[config.mk]
export PLATFORM = asap7
export DESIGN_NAME = osc_network_ctrl
export DESIGN_NICKNAME = d
export VERILOG_FILES = /design/src/rtl/osc_net_pkg.sv /design/src/rtl/osc_network_ctrl_rr_arbiter.sv /design/src/rtl/osc_network_ctrl.sv
export SDC_FILE = /design/constraint.sdc
export NUM_CORES = 1
export LEC_CHECK = 0
export ABC_AREA = 0
export BUFFER_PORTS_ARGS = -buffer_cell BUFx2_ASAP7_75t_R
export CAP_MARGIN = 20
export CORE_MARGIN = 1.2
export CORE_UTILIZATION = 45
export CORNER = TC
export DETAILED_ROUTE_END_ITERATION = 12
export GPL_TIMING_DRIVEN = 0
export PLACE_DENSITY = 0.66
export REMOVE_ABC_BUFFERS = 1
export SKIP_LAST_GASP = 1
export SLEW_MARGIN = 15
export SYNTH_ARGS = -nofsm -noshare
export SYNTH_HDL_FRONTEND = slang
export SYNTH_SLANG_ARGS = --single-unit
export TNS_END_PERCENT = 100
[constraint.sdc]
# times in ps, capacitances in fF
create_clock -name clk -period 1100 [get_ports clk]
set_input_delay 165 -clock clk [delete_from_list [all_inputs] [get_ports clk]]
set_output_delay 165 -clock clk [all_outputs]
set_load 0.5 [all_outputs]
[src/rtl/osc_net_pkg.sv]
// Shared types, default sizes and helpers for the spiking-oscillator scheduler.
package osc_net_pkg;

  typedef enum logic [1:0] {
    ST_IDLE    = 2'd0,
    ST_RUN     = 2'd1,
    ST_REFRACT = 2'd2
  } state_e;

  localparam int N_NEURONS_DEF = 4;
  localparam int IDX_W_DEF     = $clog2(N_NEURONS_DEF);

  // A zero threshold would make a neuron fire without integrating; clamp to 1.
  function automatic logic [7:0] thr_eff_f(input logic [7:0] thr);
    return (thr == 8'd0) ? 8'd1 : thr;
  endfunction

endpackage

[src/rtl/osc_network_ctrl_rr_arbiter.sv]
// Combinational round-robin arbiter: first requester at or after ptr, wrapping.
module rr_arbiter #(
  parameter int N     = 4,
  parameter int IDX_W = $clog2(N)
) (
  input  logic [N-1:0]     req,
  input  logic [IDX_W-1:0] ptr,
  output logic [N-1:0]     grant,
  output logic [IDX_W-1:0] grant_idx,
  output logic             any
);

  logic [2*N-1:0] rot;
  logic [IDX_W:0] sum;
  logic           found;

  always_comb begin
    // Rotating the doubled vector puts the pointer position at bit 0.
    rot       = {req, req} >> ptr;
    any       = |req;
    grant_idx = '0;
    sum       = '0;
    found     = 1'b0;
    for (int k = 0; k < N; k++) begin
      if (!found && rot[k]) begin
        found = 1'b1;
        sum   = {1'b0, ptr} + (IDX_W+1)'(k);
        if (sum >= (IDX_W+1)'(N)) sum = sum - (IDX_W+1)'(N);
        grant_idx = sum[IDX_W-1:0];
      end
    end
    grant = any ? ({{(N-1){1'b0}}, 1'b1} << grant_idx) : '0;
  end

endmodule

[src/rtl/osc_network_ctrl.sv]
// Oscillator network scheduler: prescaled integrate counters, round-robin spike
// arbitration, then global inhibition for a refractory window.
module osc_network_ctrl
  import osc_net_pkg::*;
#(
  parameter int N_NEURONS = 4,
  parameter int CNT_W     = 3,
  parameter int REF_W     = 3,
  parameter int PRE_W     = 8,
  localparam int IDX_W    = $clog2(N_NEURONS)
) (
  input  logic                 clk,
  input  logic                 rst_n,
  input  logic                 en,
  input  logic [PRE_W-1:0]     prescale,
  input  logic [CNT_W-1:0]     threshold,
  input  logic [REF_W-1:0]     refract,
  input  logic [N_NEURONS-1:0] drive,
  output logic [N_NEURONS-1:0] spike,
  output logic [IDX_W-1:0]     winner,
  output logic [N_NEURONS-1:0] inhibit,
  output logic                 busy
);

  state_e                          state_q, state_d;
  logic [N_NEURONS-1:0][CNT_W-1:0] cnt_q, cnt_d;
  logic [IDX_W-1:0]                ptr_q, ptr_d;
  logic [IDX_W-1:0]                winner_q, winner_d;
  logic [PRE_W-1:0]                pcnt_q, pcnt_d;
  logic [REF_W-1:0]                rcnt_q, rcnt_d;
  logic [N_NEURONS-1:0]            spike_q, spike_d;
  logic [N_NEURONS-1:0]            inhibit_q, inhibit_d;

  logic [CNT_W-1:0]     thr_eff;
  logic [N_NEURONS-1:0] req, grant, win_oh;
  logic [IDX_W-1:0]     grant_idx;
  logic                 any_req, tick, busy_int;

  assign thr_eff  = CNT_W'(thr_eff_f(8'(threshold)));
  assign busy_int = (state_q != ST_IDLE);
  assign tick     = busy_int && (pcnt_q == prescale);
  assign win_oh   = {{(N_NEURONS-1){1'b0}}, 1'b1} << winner_q;

  for (genvar gi = 0; gi < N_NEURONS; gi++) begin : g_req
    assign req[gi] = (state_q == ST_RUN) && drive[gi] && (cnt_q[gi] == thr_eff);
  end

  rr_arbiter #(.N(N_NEURONS), .IDX_W(IDX_W)) u_arb (
    .req       (req),
    .ptr       (ptr_q),
    .grant     (grant),
    .grant_idx (grant_idx),
    .any       (any_req)
  );

  always_comb begin
    state_d   = state_q;
    cnt_d     = cnt_q;
    ptr_d     = ptr_q;
    winner_d  = winner_q;
    rcnt_d    = rcnt_q;
    spike_d   = '0;
    inhibit_d = '0;
    // Wrap-on-tick means a pcnt stranded above a lowered prescale runs round the full range.
    pcnt_d    = tick ? '0 : pcnt_q + 1'b1;

    unique case (state_q)
      ST_IDLE: begin
        pcnt_d = '0;
        if (en) state_d = ST_RUN;
      end
      ST_RUN: begin
        for (int i = 0; i < N_NEURONS; i++) begin
          if (tick && drive[i] && (cnt_q[i] < thr_eff)) cnt_d[i] = cnt_q[i] + 1'b1;
        end
        if (any_req) begin
          cnt_d    = '0;
          spike_d  = grant;
          winner_d = grant_idx;
          ptr_d    = (grant_idx == IDX_W'(N_NEURONS - 1)) ? '0 : grant_idx + 1'b1;
          if (refract != '0) begin
            state_d   = ST_REFRACT;
            rcnt_d    = refract;
            inhibit_d = ~grant;
          end
        end
      end
      ST_REFRACT: begin
        cnt_d     = '0;
        inhibit_d = ~win_oh;
        if (tick) begin
          if (rcnt_q == REF_W'(1)) begin
            state_d   = ST_RUN;
            rcnt_d    = '0;
            inhibit_d = '0;
          end else begin
            rcnt_d = rcnt_q - 1'b1;
          end
        end
      end
      default: state_d = ST_IDLE;
    endcase

    if (!en) begin
      state_d   = ST_IDLE;
      cnt_d     = '0;
      ptr_d     = '0;
      pcnt_d    = '0;
      rcnt_d    = '0;
      spike_d   = '0;
      inhibit_d = '0;
      winner_d  = winner_q;
    end
  end

  always_ff @(posedge clk or negedge rst_n) begin
    if (!rst_n) begin
      state_q   <= ST_IDLE;
      cnt_q     <= '0;
      ptr_q     <= '0;
      winner_q  <= '0;
      pcnt_q    <= '0;
      rcnt_q    <= '0;
      spike_q   <= '0;
      inhibit_q <= '0;
    end else begin
      state_q   <= state_d;
      cnt_q     <= cnt_d;
      ptr_q     <= ptr_d;
      winner_q  <= winner_d;
      pcnt_q    <= pcnt_d;
      rcnt_q    <= rcnt_d;
      spike_q   <= spike_d;
      inhibit_q <= inhibit_d;
    end
  end

  assign spike   = spike_q;
  assign winner  = winner_q;
  assign inhibit = inhibit_q;
  assign busy    = busy_int;

endmodule

Word level (Yosys, flattened, before mapping)
Cells that the tools add are included.

Bitwise logic cells: 2. Equality and inequality tests: 20. Shifts and indexed selects: 3. Mux-type cells: 48. Magnitude comparators: 8. Div/mod/pow operators: 0. Add/sub/neg operators: 14. Reduce and logical (&&, ||, !) cells: 36. $mul: 0.

Operators by type and width (count): 2-to-1 mux 4 bit (9); 2-to-1 mux 2 bit (17); 2-to-1 mux 3 bit (10); 2-to-1 mux 12 bit (2); 2-to-1 mux 8 bit (3); case mux 12 bit (2 select lines) (1); logical AND 1 bit (20); inequality test 4 x 3 -> 1 bit, second input constant (4); adder 3 x 1 -> 3 bit, second input constant (4); equality test 3 bit (4); less-than comparator 3 bit (4); AND reduction 2 bit (5); >= comparator 3 bit, second input constant (3); inequality test 3 bit, second input constant (3); adder 8 x 1 -> 8 bit, second input constant (1); equality test 8 bit (1); NOT 4 bit (2); case mux 4 bit (2 select lines) (1); AND reduction 4 bit (2); left shift 1 x 2 -> 4 bit, first input constant (2); right shift 8 x 2 -> 4 bit (1); subtractor 2 x 1 -> 2 bit, second input constant (4); adder 2 x 2 -> 3 bit, second input constant (2); case mux 2 bit (3 select lines) (1); other kinds (19) (25).

Latch bits: 0. Memories kept: 0. Flip-flop bits (word level): 37. Bits in writable memories: 0. Input port bits: 21. ROM bits: 0. Word-level logic and storage cells: 142.

Depth between registers and ports, before layout
Gate-level depths: netlist (run 1).

Depth after elaboration: 22. Depth in mapped cells: 9.

Hierarchy
A second synthesis (run 1) with hierarchy kept.

Cells, all modules: 284. Area total of the unflattened synthesis: 38.112 µm².

By module, submodules not included: osc_network_ctrl (seq. area each 14.026 µm², area each 34.817 µm², cells each 251, instances 1); rr_arbiter (seq. area each 0.000 µm², area each 3.295 µm², cells each 33, instances 1).

Worst setup path before layout (run 1)
No wires, ideal clock.

Path type: input port to flip-flop. Start point: in threshold[2]. End point: reg inhibit_q[2] (netlist: inhibit[2]). Stages: 9. Setup time: 8.4 ps. Slack: 651.2 ps. Data arrival time: 440.4 ps. Cells stage by stage: BUFx6f -> INVx3 -> AO221x1 -> OR5x1 -> AO222x2 -> OR3x1 -> BUFx6f -> OR2x2 -> AO21x2.

Longest elaborated chain between the ends: 22. Elaborated cells between the ends (all ways): 32.

RTL lines: start: declaration (line osc_network_ctrl.sv:16) `input logic [CNT_W-1:0] threshold,`; logical NOT 3 bit (line osc_net_pkg.sv:15) `return (thr == 8'd0) ? 8'd1 : thr;`; 2-to-1 mux 3 bit * (line osc_net_pkg.sv:15); equality test 3 bit (line osc_network_ctrl.sv:45) `assign req[gi] = (state_q == ST_RUN) && drive[gi] && (cnt_q[gi] == thr_eff);`; logical AND 1 bit (line osc_network_ctrl.sv:45); right shift 8 x 2 -> 4 bit (line osc_network_ctrl_rr_arbiter.sv:19) `rot = {req, req} >> ptr;`; 2-to-1 mux 1 bit (line osc_network_ctrl_rr_arbiter.sv:25) `if (!found && rot[k]) begin`; logical NOT 1 bit (line osc_network_ctrl_rr_arbiter.sv:25); logical AND 1 bit (line osc_network_ctrl_rr_arbiter.sv:25); [7 not listed]; left shift 1 x 2 -> 4 bit (line osc_network_ctrl_rr_arbiter.sv:32) `grant = any ? ({{(N-1){1'b0}}, 1'b1} << grant_idx) : '0;`; 2-to-1 mux 4 bit (line osc_network_ctrl_rr_arbiter.sv:32); NOT 4 bit (line osc_network_ctrl.sv:84) `inhibit_d = ~grant;`; 2-to-1 mux 4 bit (line osc_network_ctrl.sv:81) `if (refract != '0) begin`; 2-to-1 mux 4 bit * (line osc_network_ctrl.sv:76) `if (any_req) begin`; case mux 4 bit (2 select lines) * (line osc_network_ctrl.sv:67) `unique case (state_q)`; 2-to-1 mux 4 bit * (line osc_network_ctrl.sv:104) `if (!en) begin`; net inhibit_d[2] (line osc_network_ctrl.sv:32) `logic [N_NEURONS-1:0] inhibit_q, inhibit_d;`; end signal: assignment (line osc_network_ctrl.sv:134) `inhibit_q <= inhibit_d;`; end: declaration (line osc_network_ctrl.sv:32).

Mark *: on every way through the listed nets, which the timed path passes. The rest lies on a longest branch. A chain may end at the register's enable or synchronous reset.

Final worst setup path (run 1)
Start point: in threshold[2]. End point: reg spike_q[2] (netlist: spike[2]).

Longest elaborated chain between the ends: 20. Elaborated cells between the ends (all ways): 30.

RTL lines: logical NOT 3 bit (line osc_net_pkg.sv:15); 2-to-1 mux 3 bit * (line osc_net_pkg.sv:15); equality test 3 bit (line osc_network_ctrl.sv:45); logical AND 1 bit (line osc_network_ctrl.sv:45); right shift 8 x 2 -> 4 bit (line osc_network_ctrl_rr_arbiter.sv:19); 2-to-1 mux 1 bit (line osc_network_ctrl_rr_arbiter.sv:25); logical NOT 1 bit (line osc_network_ctrl_rr_arbiter.sv:25); logical AND 1 bit (line osc_network_ctrl_rr_arbiter.sv:25); [5 not listed]; logical AND 1 bit (line osc_network_ctrl_rr_arbiter.sv:25); 2-to-1 mux 2 bit (line osc_network_ctrl_rr_arbiter.sv:25); left shift 1 x 2 -> 4 bit (line osc_network_ctrl_rr_arbiter.sv:32); 2-to-1 mux 4 bit (line osc_network_ctrl_rr_arbiter.sv:32); 2-to-1 mux 4 bit * (line osc_network_ctrl.sv:76); 2-to-1 mux 4 bit * (line osc_network_ctrl.sv:67); 2-to-1 mux 4 bit * (line osc_network_ctrl.sv:104); net spike_d[2] (line osc_network_ctrl.sv:31) `logic [N_NEURONS-1:0] spike_q, spike_d;`; end signal: assignment (line osc_network_ctrl.sv:133) `spike_q <= spike_d;`; end: declaration (line osc_network_ctrl.sv:31).

Marks and branches as above.

==> impl_results.md, run 1 <==
- Ant diodes: 0
- Total gr overflow: 0
- Max Cap Viol: 0
- Peak VDD IR: 0.000828 V
- Number of fill cells in the layout: 474
- Worst slew margin: 49.0%
- Synth cell types: 35
- Worst Tran Pin Value: 163 ps
- Port bufs: 31
- Tot Pwr: 0.000111 W
- Vias per cell: 6.66
- Post-DP Area: 42.8 um^2
- Final wirelength: 688 um
- Drt initial violations: 99
- Critical path required time: 1137 ps
- M3 Usage GRT: 12.3%
- Worst hold-check path type: reg2reg
- M3 wire len: 345 um
- DP Wirelength: 524 um
- Final GP Congestion: 0.570
- H-tree lvl count: 2
- #FFs+latches synth: 37
- Share of post-route cells with drive strength above 1: 31.5%
- # hold bufs at CTS: 0
- Critical path class: in2reg
- Nets: 357
- Worst path bufs/invs: 2
- Tcrit/Tclk final: 42.8%
- Final Max Tran Viols: 0
- Worst Path Max Fanout: 18
- Pwr/cell area: 2540 nW/um^2
- Layout area overhead: 13.8%
- TritonCTS buffer count: 5
- Global-route M4 utilization: 1.29%
- Final Cell Area: 43.6 um^2
- Die X-Extent: 11.6 um
- Setup crit end kind: flip-flop
- Wire length on M2: 269 um
- Die extent in y: 11.6 um
- Register area share after synthesis: 36.6%
- Worst Path Arrival: 507 ps
- Worst skew pair latency: 55 ps
- RSZ-0062 raised after global routing: no
- Detail Route Antenna Nets: 0
- Final setup viols: 0
- Clock-pin slew on the worst setup and hold paths: 39 ps
- Pleak: 29.7 nW
- Most Crowded Layer GR: M2
- M2 global-route usage: 14.0%
- CTS root buffer: BUFx2
- Row Count: 33
- Via Count: 2682
- Tmin final: 470 ps
- Worst setup margin: 630 ps
- M4 wire length: 34 um
- Largest net degree at the start of global routing: 38
- Outcome: complete, no violations
- TritonCTS clock tree: built
- Ys Warns: 1
- Clk sinks: 37
- Initial Util: 46.8%
- I/O Pins: 32
- Syn Inst Count: 276
- Die Area: 135 um^2
- Max Root-Sink Buffers: 2
- Fmax: 2130 MHz
- Startpoint types: input port
- Netlist Area Pre-Place: 38.3 um^2
- Fin. Hold Viols: 0
- Worst stage delay on the critical path: 64 ps
- Drt pass-1 iters: 4
- Slowest-stage cell, CP: OR5x1
- Core ar.: 81.8 um^2
- Final clock skew: 5.89 ps
- First-pass GRT wire length: 1.11 mm
- Wire length per cell: 1.71 um
- Gr usage total: 6.23%
- Setup Buffers After CTS: 0
- Top delay family on crit path: simple AND/OR/NAND/NOR gates
- Vias in the first global route: 2402
- Total Neg Setup Slack: 0 ps
- Pre-CTS setup slack: 572 ps
- Post-CTS sizing: 0
- Synthesized area per cell: 0.139 um^2
- Drt drc: 0
- Crit path cell chain: BUFx2 > INVx3 > AO221x1 > OR5x1 > AO222x2 > OR3x1 > OR2x2 > NOR2x1
## stage by stage
stage	hold slack (ps)	instances	util (%)
2_1_floorplan	63.2	298	-
3_3_place_gp	68.8	395	52.3
3_5_place_dp	68.6	395	52.3
4_1_cts	66.5	403	53.2
5_1_grt	70.6	403	53.2
6_report	66.2	403	53.2
## worst paths after layout
path,startpoint,to,slack (ps),depth (start not counted)
max in group asynchronous,rst_n,rcnt_q[1],931,1
max reg2reg,cnt_q[10],spike[2],701,7
min,winner[0],winner[0],66,1
max,threshold[2],spike[2],630,8
min in group asynchronous,rst_n,cnt_q[3],133,1
min reg2reg,winner[0],winner[0],66,1
## metal layers
metal / vias to the layer above / share of wire (%)
M7: - / 0
M6: 0 / 0
M5: 0 / 5.5
M4: 29 / 4.9
M3: 109 / 50
M2: 1486 / 39
M1: 1058 / -
## Yosys cell counts
cell | instances | area, um^2
AND5x1 | 5 | 0.583
OA21x2 | 18 | 1.84
AOI21x1 | 5 | 0.583
AND3x1 | 20 | 1.75
NOR2x1 | 3 | 0.262
AO21x1 | 11 | 0.962
AOI221x1 | 4 | 0.816
AO222x2 | 1 | 0.175
AO32x1 | 4 | 0.467
BUFx2 | 6 | 0.437
BUFx6f | 2 | 0.292
OR4x1 | 1 | 0.102
BUFx3 | 6 | 0.525
OR3x1 | 18 | 1.57
XOR2x2 | 14 | 2.25
AO221x1 | 6 | 0.875
DFFASRHQNx1 | 37 | 14.0
AO31x2 | 1 | 0.233
AOI22x1 | 3 | 0.437
XNOR2x1 | 5 | 0.875
AO22x1 | 1 | 0.131
OA211x2 | 7 | 0.816
TIEHIx1 | 1 | 0.0437
AND2x2 | 16 | 1.40
INVx1 | 29 | 1.27
NOR3x1 | 5 | 0.802
NOR2x2 | 1 | 0.146
NAND2x1 | 17 | 1.49
OAI21x1 | 11 | 1.28
AO21x2 | 2 | 0.204
INVx3 | 1 | 0.0729
OR5x1 | 4 | 0.467
AO22x2 | 1 | 0.146
AND4x1 | 5 | 0.510
OR2x2 | 5 | 0.437
## final cells by class
| cell class | instances | area, um^2 | area share [%] |
|---|---|---|---|
| Timing Repair Buffer | 31 | 2.26 | 5.19 |
| Tie cell | 37 | 1.62 | 3.72 |
| Multi-Input combinational cell | 194 | 21.6 | 49.6 |
| Clock buffer | 6 | 0.569 | 1.31 |
| Sequential cell | 37 | 14.0 | 32.2 |
| Inverter | 30 | 1.34 | 3.08 |
| Clock inverter | 2 | 0.204 | 0.469 |
| Tap cell | 66 | 1.92 | 4.42 |
## cells by family after synthesis
kind of cell | share of synthesized area [%]
AO/OA/AOI/OAI | 23.4
XOR/XNOR | 8.15
buffers and inverters | 6.78
flip-flops | 36.6
other | 0.114
AND/OR/NAND/NOR | 24.9
## placed cells by master (no fill, tap or decap)
cell	n
AO22x1	1
BUFx10	1
DFFASRHQNx1	37
AO31x2	1
BUFx2	36
OA211x2	7
AO221x1	6
OA21x2	18
NAND2x1	17
INVx3	1
AO22x2	1
OR2x2	5
AO32x1	4
AOI21x1	5
AND2x2	16
OR3x1	18
AOI22x1	3
AO222x2	1
NOR3x1	5
NOR2x1	3
INVx5	2
AO21x2	2
TIEHIx1	37
AOI221x1	4
XOR2x2	14
OR5x1	4
OR4x1	1
INVx1	29
AND5x1	5
XNOR2x1	5
AO21x1	11
AND4x1	5
AND3x1	20
OAI21x1	11
NOR2x2	1
## sequential cells by signal, indices dropped and copies added (netlist names)
| signal | cells |
|---|---|
| pcnt_q | 8 |
| state_q | 2 |
| spike | 4 |
| rcnt_q | 3 |
| inhibit | 4 |
| ptr_q | 2 |
| winner | 2 |
| cnt_q | 12 |
## power breakdown
part | internal [W] | switching [W] | total (W)
clock | 0.00000961 | 0.0000147 | 0.0000243
sequential | 0.0000336 | 0.00000987 | 0.0000434
combinational | 0.0000230 | 0.0000198 | 0.0000428
total | 0.0000662 | 0.0000444 | 0.000111
Power figures use the tool's default switching activity.
==> run 2: changes to the inputs <==
- ABC_AREA: 0 -> 1
- PLACE_DENSITY: 0.66 -> 0.65
- clock period: 1100 -> 464 ps (I/O delays scaled with it)
==> run 2 against run 1 <==
Effect of this change:
- register-to-register slack got worse by 650 ps
- first-iteration DRC count fell by 69%
- global-route usage hardly changed
- synthesized cell count is 18% higher
- critical path type is now reg2reg
- critical endpoint is now cnt_q[2]
- highest routed layer unchanged
==> impl_results.md, run 2 <==
- Outcome: complete, no violations
- # hold bufs at CTS: 0 (unchanged)
- Count leader, synth: INVx1
- Worst Reg-to-Reg Cells: 11 (+4)
- RSZ-0062 raised after global routing: no
- Syn Inst Count: 325 (+18%)
- Async S/R FF share, synth: 100% (unchanged)
- Nets: 413 (+16%)
- Worst skew pair latency: 56 ps (about the same)
- Clk sinks: 37 (unchanged)
- Final Max Tran Viols: 0 (unchanged)
- Port bufs: 31 (unchanged)
- Core ar.: 91.3 um^2 (+12%)
- Via Count: 2868 (+6.9%)
- Top post-synthesis cells by count: INVx1, DFFASRHQNx1, NOR2x1
- DP Wirelength: 569 um (+8.6%)
- Pwr/cell area: 10500 nW/um^2 (+310%)
- Tmin final: 409 ps
- Wire length per cell: 1.56 um (-8.5%)
- Total Neg Setup Slack: 0 ps (unchanged)
- Max Cap Viol: 0 (unchanged)
- Final clock skew: 6.02 ps (+0.123 ps)
- Fin. Hold Viols: 0 (unchanged)
- Peak VDD IR: 0.00340 V (+310%)
- Worst slew margin: 48.2% (-0.81 points)
- Clock-pin slew on the worst setup and hold paths: 42 ps (+3 ps)
- M4 wire length: 49 um (+44%)
- First-pass GRT wire length: 1.22 mm (+11%)
- Final wirelength: 723 um (+5.1%)
- Setup Buffers After CTS: 0 (unchanged)
- Synthesized area per cell: 0.131 um^2 (-5.2%)
- Critical path required time: 501 ps (-636 ps)
- Largest registers: cnt_q: 12 flops, pcnt_q: 8 flops
- Worst Path Max Fanout: 13 (-5)
- Die X-Extent: 12.1 um (+4.5%)
- H-tree lvl count: 2 (unchanged)
- Pleak: 33.2 nW (+12%)
- R2R setup slack: 55 ps (-645 ps)
- Top cell type's share of synthesized area: 32.8% (-3.8 points)
- CTS root buffer: BUFx2
- Most frequent cells in the layout: INVx1, DFFASRHQNx1, TIEHIx1, BUFx2, NOR2x1
- Worst r2r dst: cnt_q[2]
- Final cell count without fillers: 463 (+15%)
- Drt drc: 0 (unchanged)
- Vias per cell: 6.19 (-6.9%)
- Startpoint types: flip-flop
- Worst hold-check path type: in2async
- Largest register FFs: 12 (unchanged)
- Row Count: 35 (+6.1%)
- Final GP Congestion: 0.542 (-4.8%)
- Post-CTS sizing: 0 (unchanged)
- Detail Route Antenna Nets: 0 (unchanged)
- Synth cell types: 36 (+2.9%)
- Wire length on M2: 282 um (+4.8%)
- TritonCTS clock tree: built
- Initial Util: 46.8% (about the same)
- Most common cell after layout, fill and taps aside: INVx1
- Max Root-Sink Buffers: 2 (unchanged)
- Placed insts: 455 (+15%)
- Vias in the first global route: 2692 (+12%)
- Drt pass-1 iters: 2 (-2)
- Worst Path Arrival: 445 ps (-62 ps)
- Die Area: 147 um^2 (+9.1%)
- Critical path class: reg2reg
- Fmax: 2450 MHz
- Setup crit end kind: flip-flop
- Ant diodes: 0 (unchanged)
- Ys Warns: 1 (unchanged)
- Final setup viols: 0 (unchanged)
- Netlist Area Pre-Place: 42.7 um^2 (+12%)
- M3 wire len: 366 um (+6.1%)
- TritonCTS buffer count: 5 (unchanged)
- Gr usage total: 6.19% (-0.035 points)
- Register area share after synthesis: 32.8% (-3.8 points)
- Layout area overhead: 13.5%
- Tcrit/Tclk final: 88.0%
- Die extent in y: 12.1 um (+4.5%)
- Share of post-route cells with drive strength above 1: 26.7% (-4.7 points)
- Most area-hungry cell type in the Yosys netlist: DFFASRHQNx1
- Biggest register: cnt_q
- I/O Pins: 32 (unchanged)
- Synth area leaders: DFFASRHQNx1, AOI21x1, NOR2x1
- #FFs+latches synth: 37 (unchanged)
- Worst Tran Pin Value: 166 ps (+2.59 ps)
- R2r startpoint: state_q[1]
- Main flop type after synthesis: DFFASRHQNx1
- Drt initial violations: 31 (-69%)
- Total gr overflow: 0 (unchanged)
- Largest net degree at the start of global routing: 38 (unchanged)
run 2: worst max path at each step:
stage | slack [ps] | startpoint | end
final | 55 | state_q[1] | cnt_q[2]
after floorplan | 104 | state_q[1] | cnt_q[0]
after global placement | 37 | threshold[2] | cnt_q[2]
after global routing | 37 | state_q[1] | cnt_q[2]
after detailed placement | 36 | threshold[2] | cnt_q[2]
after CTS | 54 | state_q[1] | cnt_q[2]
run 2: worst max-delay path: stages, from the launching register on:
cell	delay (ps)
DFFASRHQNx1	86
INVx2	19
NOR2x2	22
NAND2x1	15
AOI21x1	26
AOI22x1	22
NAND3x1	26
NOR2x1	51
AND2x2	49
AOI21x1	38
NAND2x1	19
OAI21x1	11
run 2: routing by layer:
layer  vias to the layer above  global-route usage [%]  share of wire (%)
M1                        1132                       -                  -
M2                        1611                    14.2                 39
M3                         104                    12.4                 51
M4                          21                    1.71                6.8
M5                           0                    1.79                3.5
M6                           0                       0                  0
M7                           -                       0                  0
run 2: kinds of logic (layout without fill, tap and decap cells):
| group | Yosys count | in the layout | synth area share, % |
|---|---|---|---|
| DFF | 37 | 37 | 32.8 |
| AOI/OAI and AO/OA | 72 | 72 | 18.6 |
| and+or+nand+nor | 131 | 131 | 30.7 |
| other | 1 | 37 | 0.102 |
| xor gates and xnor gates | 26 | 26 | 10.0 |
| buffers and inverters | 58 | 90 | 7.78 |
run 2: area by class of cell:
type,instances,area (um^2)
well taps,70,2.04
clock inverters,2,0.204
flip-flops and latches,37,14.0
tie cells,37,1.62
inverters,51,2.42
fillers,524,42.9
multi-input cells,229,25.3
repair buffers,31,2.26
clock buffers,6,0.569
run 2: report_power, final:
| group | internal, W | switching [W] |
|---|---|---|
| Combinational | 0.000126 | 0.000178 |
| Sequential | 0.000107 | 0.0000359 |
| Clock | 0.0000226 | 0.0000370 |
run 2: per-stage QoR:
stage | cell area [um^2] | utilization [%] | hold slack [ps] | total power [W] | worst slack, ps
floorplan | 43.4 | - | 48.4 | 0.000409 | 104
global placement | 47.7 | 52.2 | 70.6 | 0.000448 | 37.5
detailed placement | 47.7 | 52.2 | 71.1 | 0.000452 | 35.7
CTS | 48.4 | 53.0 | 38.3 | 0.000510 | 54.4
global route | 48.4 | 53.0 | 37.9 | 0.000530 | 36.6
finish | 48.4 | 53.0 | 37.9 | 0.000507 | 55.5
==> run 3: changes to the inputs <==
- CORE_ASPECT_RATIO: default -> 0.5
==> run 3 against run 2 <==
Effect of this change:
- utilization increased by 0.73 points
- first-iteration DRC count increased by 23%
- register-to-register slack improved by 2 ps
- largest cell class unchanged
- critical path type unchanged
- setup slack improved by 2.5 ps
==> impl_results.md, run 3 (synthesis results as in run 2) <==
- Final setup viols: 0 (unchanged)
- Largest registers: cnt_q: 12 flops, pcnt_q: 8 flops
- Via Count: 2905 (+1.3%)
- Worst setup margin: 57.9 ps (+2.45 ps)
- Worst path bufs/invs: 1 (unchanged)
- Most frequent cells in the layout: INVx1, DFFASRHQNx1, TIEHIx1, NOR2x1, BUFx2
- Most common cell after layout, fill and taps aside: INVx1
- Outcome: complete, no violations
- First-pass GRT wire length: 1.28 mm (+4.5%)
- Crit path cell chain: INVx2 > NOR2x2 > NAND2x1 > AOI21x1 > AOI22x1 > NAND3x1 > NOR2x1 > AND2x2 > AOI21x1 > NAND2x1 > OAI21x1
- Layout area overhead: 11.9%
- Drt pass-1 iters: 4 (+2)
- Placed insts: 433 (-4.8%)
- Slowest-stage cell, CP: DFFASRHQNx1
- Top delay family on crit path: simple AND/OR/NAND/NOR gates
- Critical path required time: 501 ps (about the same)
- Biggest register: cnt_q
- Worst Tran Pin Value: 170 ps (+4.11 ps)
- Final clock skew: 3.53 ps (-2.48 ps)
- M4 wire length: 52 um (+6.1%)
- Clock-pin slew on the worst setup and hold paths: 24 ps (-18 ps)
- Tcrit/Tclk final: 87.5% (-0.53 points)
- I/O Pins: 32 (unchanged)
- Final Max Tran Viols: 0 (unchanged)
- CTS root buffer: BUFx4
- TritonCTS buffer count: 5 (unchanged)
- Pleak: 33.1 nW (-0.10%)
- Drt drc: 0 (unchanged)
- Worst Path Arrival: 443 ps (-2 ps)
- Die X-Extent: 16.2 um (+33%)
- Port bufs: 31 (unchanged)
- Tmin final: 406 ps (-2.45 ps)
- Wire length on M2: 324 um (+15%)
- Worst Path Max Fanout: 13 (unchanged)
- Largest net degree at the start of global routing: 38 (unchanged)
- Worst stage delay on the critical path: 80 ps (-6 ps)
- Pwr/cell area: 10700 nW/um^2 (+1.9%)
- Peak VDD IR: 0.00228 V (-33%)
- Number of fill cells in the layout: 487 (-7.1%)
- Detail Route Antenna Nets: 0 (unchanged)
- RSZ-0062 raised after global routing: no
- Die extent in y: 9.29 um (-23%)
- Final GP Congestion: 0.541 (-0.33%)
- Final cell count without fillers: 441 (-4.8%)
- Fmax: 2460 MHz (+0.60%)
- Startpoint types: flip-flop
- Share of post-route cells with drive strength above 1: 26.7% (unchanged)
- Worst slew margin: 46.9% (-1.3 points)
- Post-DP Area: 47.0 um^2 (-1.3%)
- Post-CTS sizing: 0 (unchanged)
- Pre-CTS setup slack: 36.7 ps (+0.951 ps)
- Initial Util: 48.0% (+1.3 points)
- Die Area: 150 um^2 (+1.9%)
- Max Root-Sink Buffers: 2 (unchanged)
- Worst skew pair latency: 57 ps (about the same)
- Gr usage total: 6.53% (+0.34 points)
- Row Count: 24 (-31%)
- Fin. Hold Viols: 0 (unchanged)
- Wire length per cell: 1.76 um (+13%)
- Fin util: 53.8% (+0.73 points)
- H-tree lvl count: 2 (unchanged)
- Total gr overflow: 0 (unchanged)
- Vias per cell: 6.59 (+6.3%)
- Clk sinks: 37 (unchanged)
- # hold bufs at CTS: 0 (unchanged)
- Total Neg Setup Slack: 0 ps (unchanged)
- Vias in the first global route: 2740 (+1.8%)
- Worst hold-check path type: in2async
- Critical path class: reg2reg
- Setup crit end kind: flip-flop
- Core ar.: 88.9 um^2 (-2.7%)
- Max Cap Viol: 0 (unchanged)
- TritonCTS clock tree: built
- Largest register FFs: 12 (unchanged)
- Setup Buffers After CTS: 0 (unchanged)
- DP Wirelength: 603 um (+6.0%)
- Final wirelength: 776 um (+7.3%)
- Nets: 413 (unchanged)
- M3 wire len: 378 um (+3.3%)
- Final Cell Area: 47.8 um^2 (-1.4%)
- Drt initial violations: 38 (+23%)
- Ant diodes: 0 (unchanged)
==> run 3: cell types whose count changed in the layout (fill, tap and decap cells not counted) <==
cell    delta
BUFx10     -1
INVx6      -1
BUFx2      -4
BUFx4      +5
INVx4      +1
==> run 3: layout make-up <==
| class | instances | area (um^2) | area share (%) |
|---|---|---|---|
| clock buffer | 6 | 0.583 | 1.22 |
| sequential | 37 | 14.0 | 29.3 |
| clock inverter | 2 | 0.175 | 0.366 |
| inverter | 51 | 2.42 | 5.06 |
| multi-input combinational | 229 | 25.3 | 53.0 |
| tie | 37 | 1.62 | 3.39 |
| timing repair buffer | 31 | 2.26 | 4.73 |
| tap | 48 | 1.40 | 2.93 |
==> run 3: where the power goes <==
part           switching (W)  internal (W)
sequential         0.0000361      0.000108
combinational       0.000182      0.000126
clock              0.0000338     0.0000237
==> run 3: worst paths after layout <==
check / endpoint / slack (ps) / start / cells past startpoint
max: cnt_q[1] / 58 / state_q[1] / 11
min: pcnt_q[5] / 39 / rst_n / 1
max reg2reg: cnt_q[1] / 58 / state_q[1] / 11
min reg2reg: cnt_q[0] / 70 / cnt_q[0] / 1
max in group asynchronous: cnt_q[8] / 387 / rst_n / 1
min in group clk: spike[2] / 45 / en / 2
==> run 3: stage by stage <==
| stage | power, W | hold WS (ps) |
|---|---|---|
| after detailed placement | 0.000455 | 71.9 |
| final | 0.000509 | 39.5 |
| after floorplan | 0.000409 | 48.4 |
| after global placement | 0.000449 | 70.3 |
| after global routing | 0.000533 | 41.8 |
| after CTS | 0.000512 | 42.2 |
==> run 3: routing by layer <==
layer | track usage (%) | share of wire (%)
M5 | 1.88 | 2.7
M7 | 0 | 0
M2 | 15.3 | 42
M6 | 0 | 0
M3 | 12.4 | 49
M4 | 2.25 | 6.7
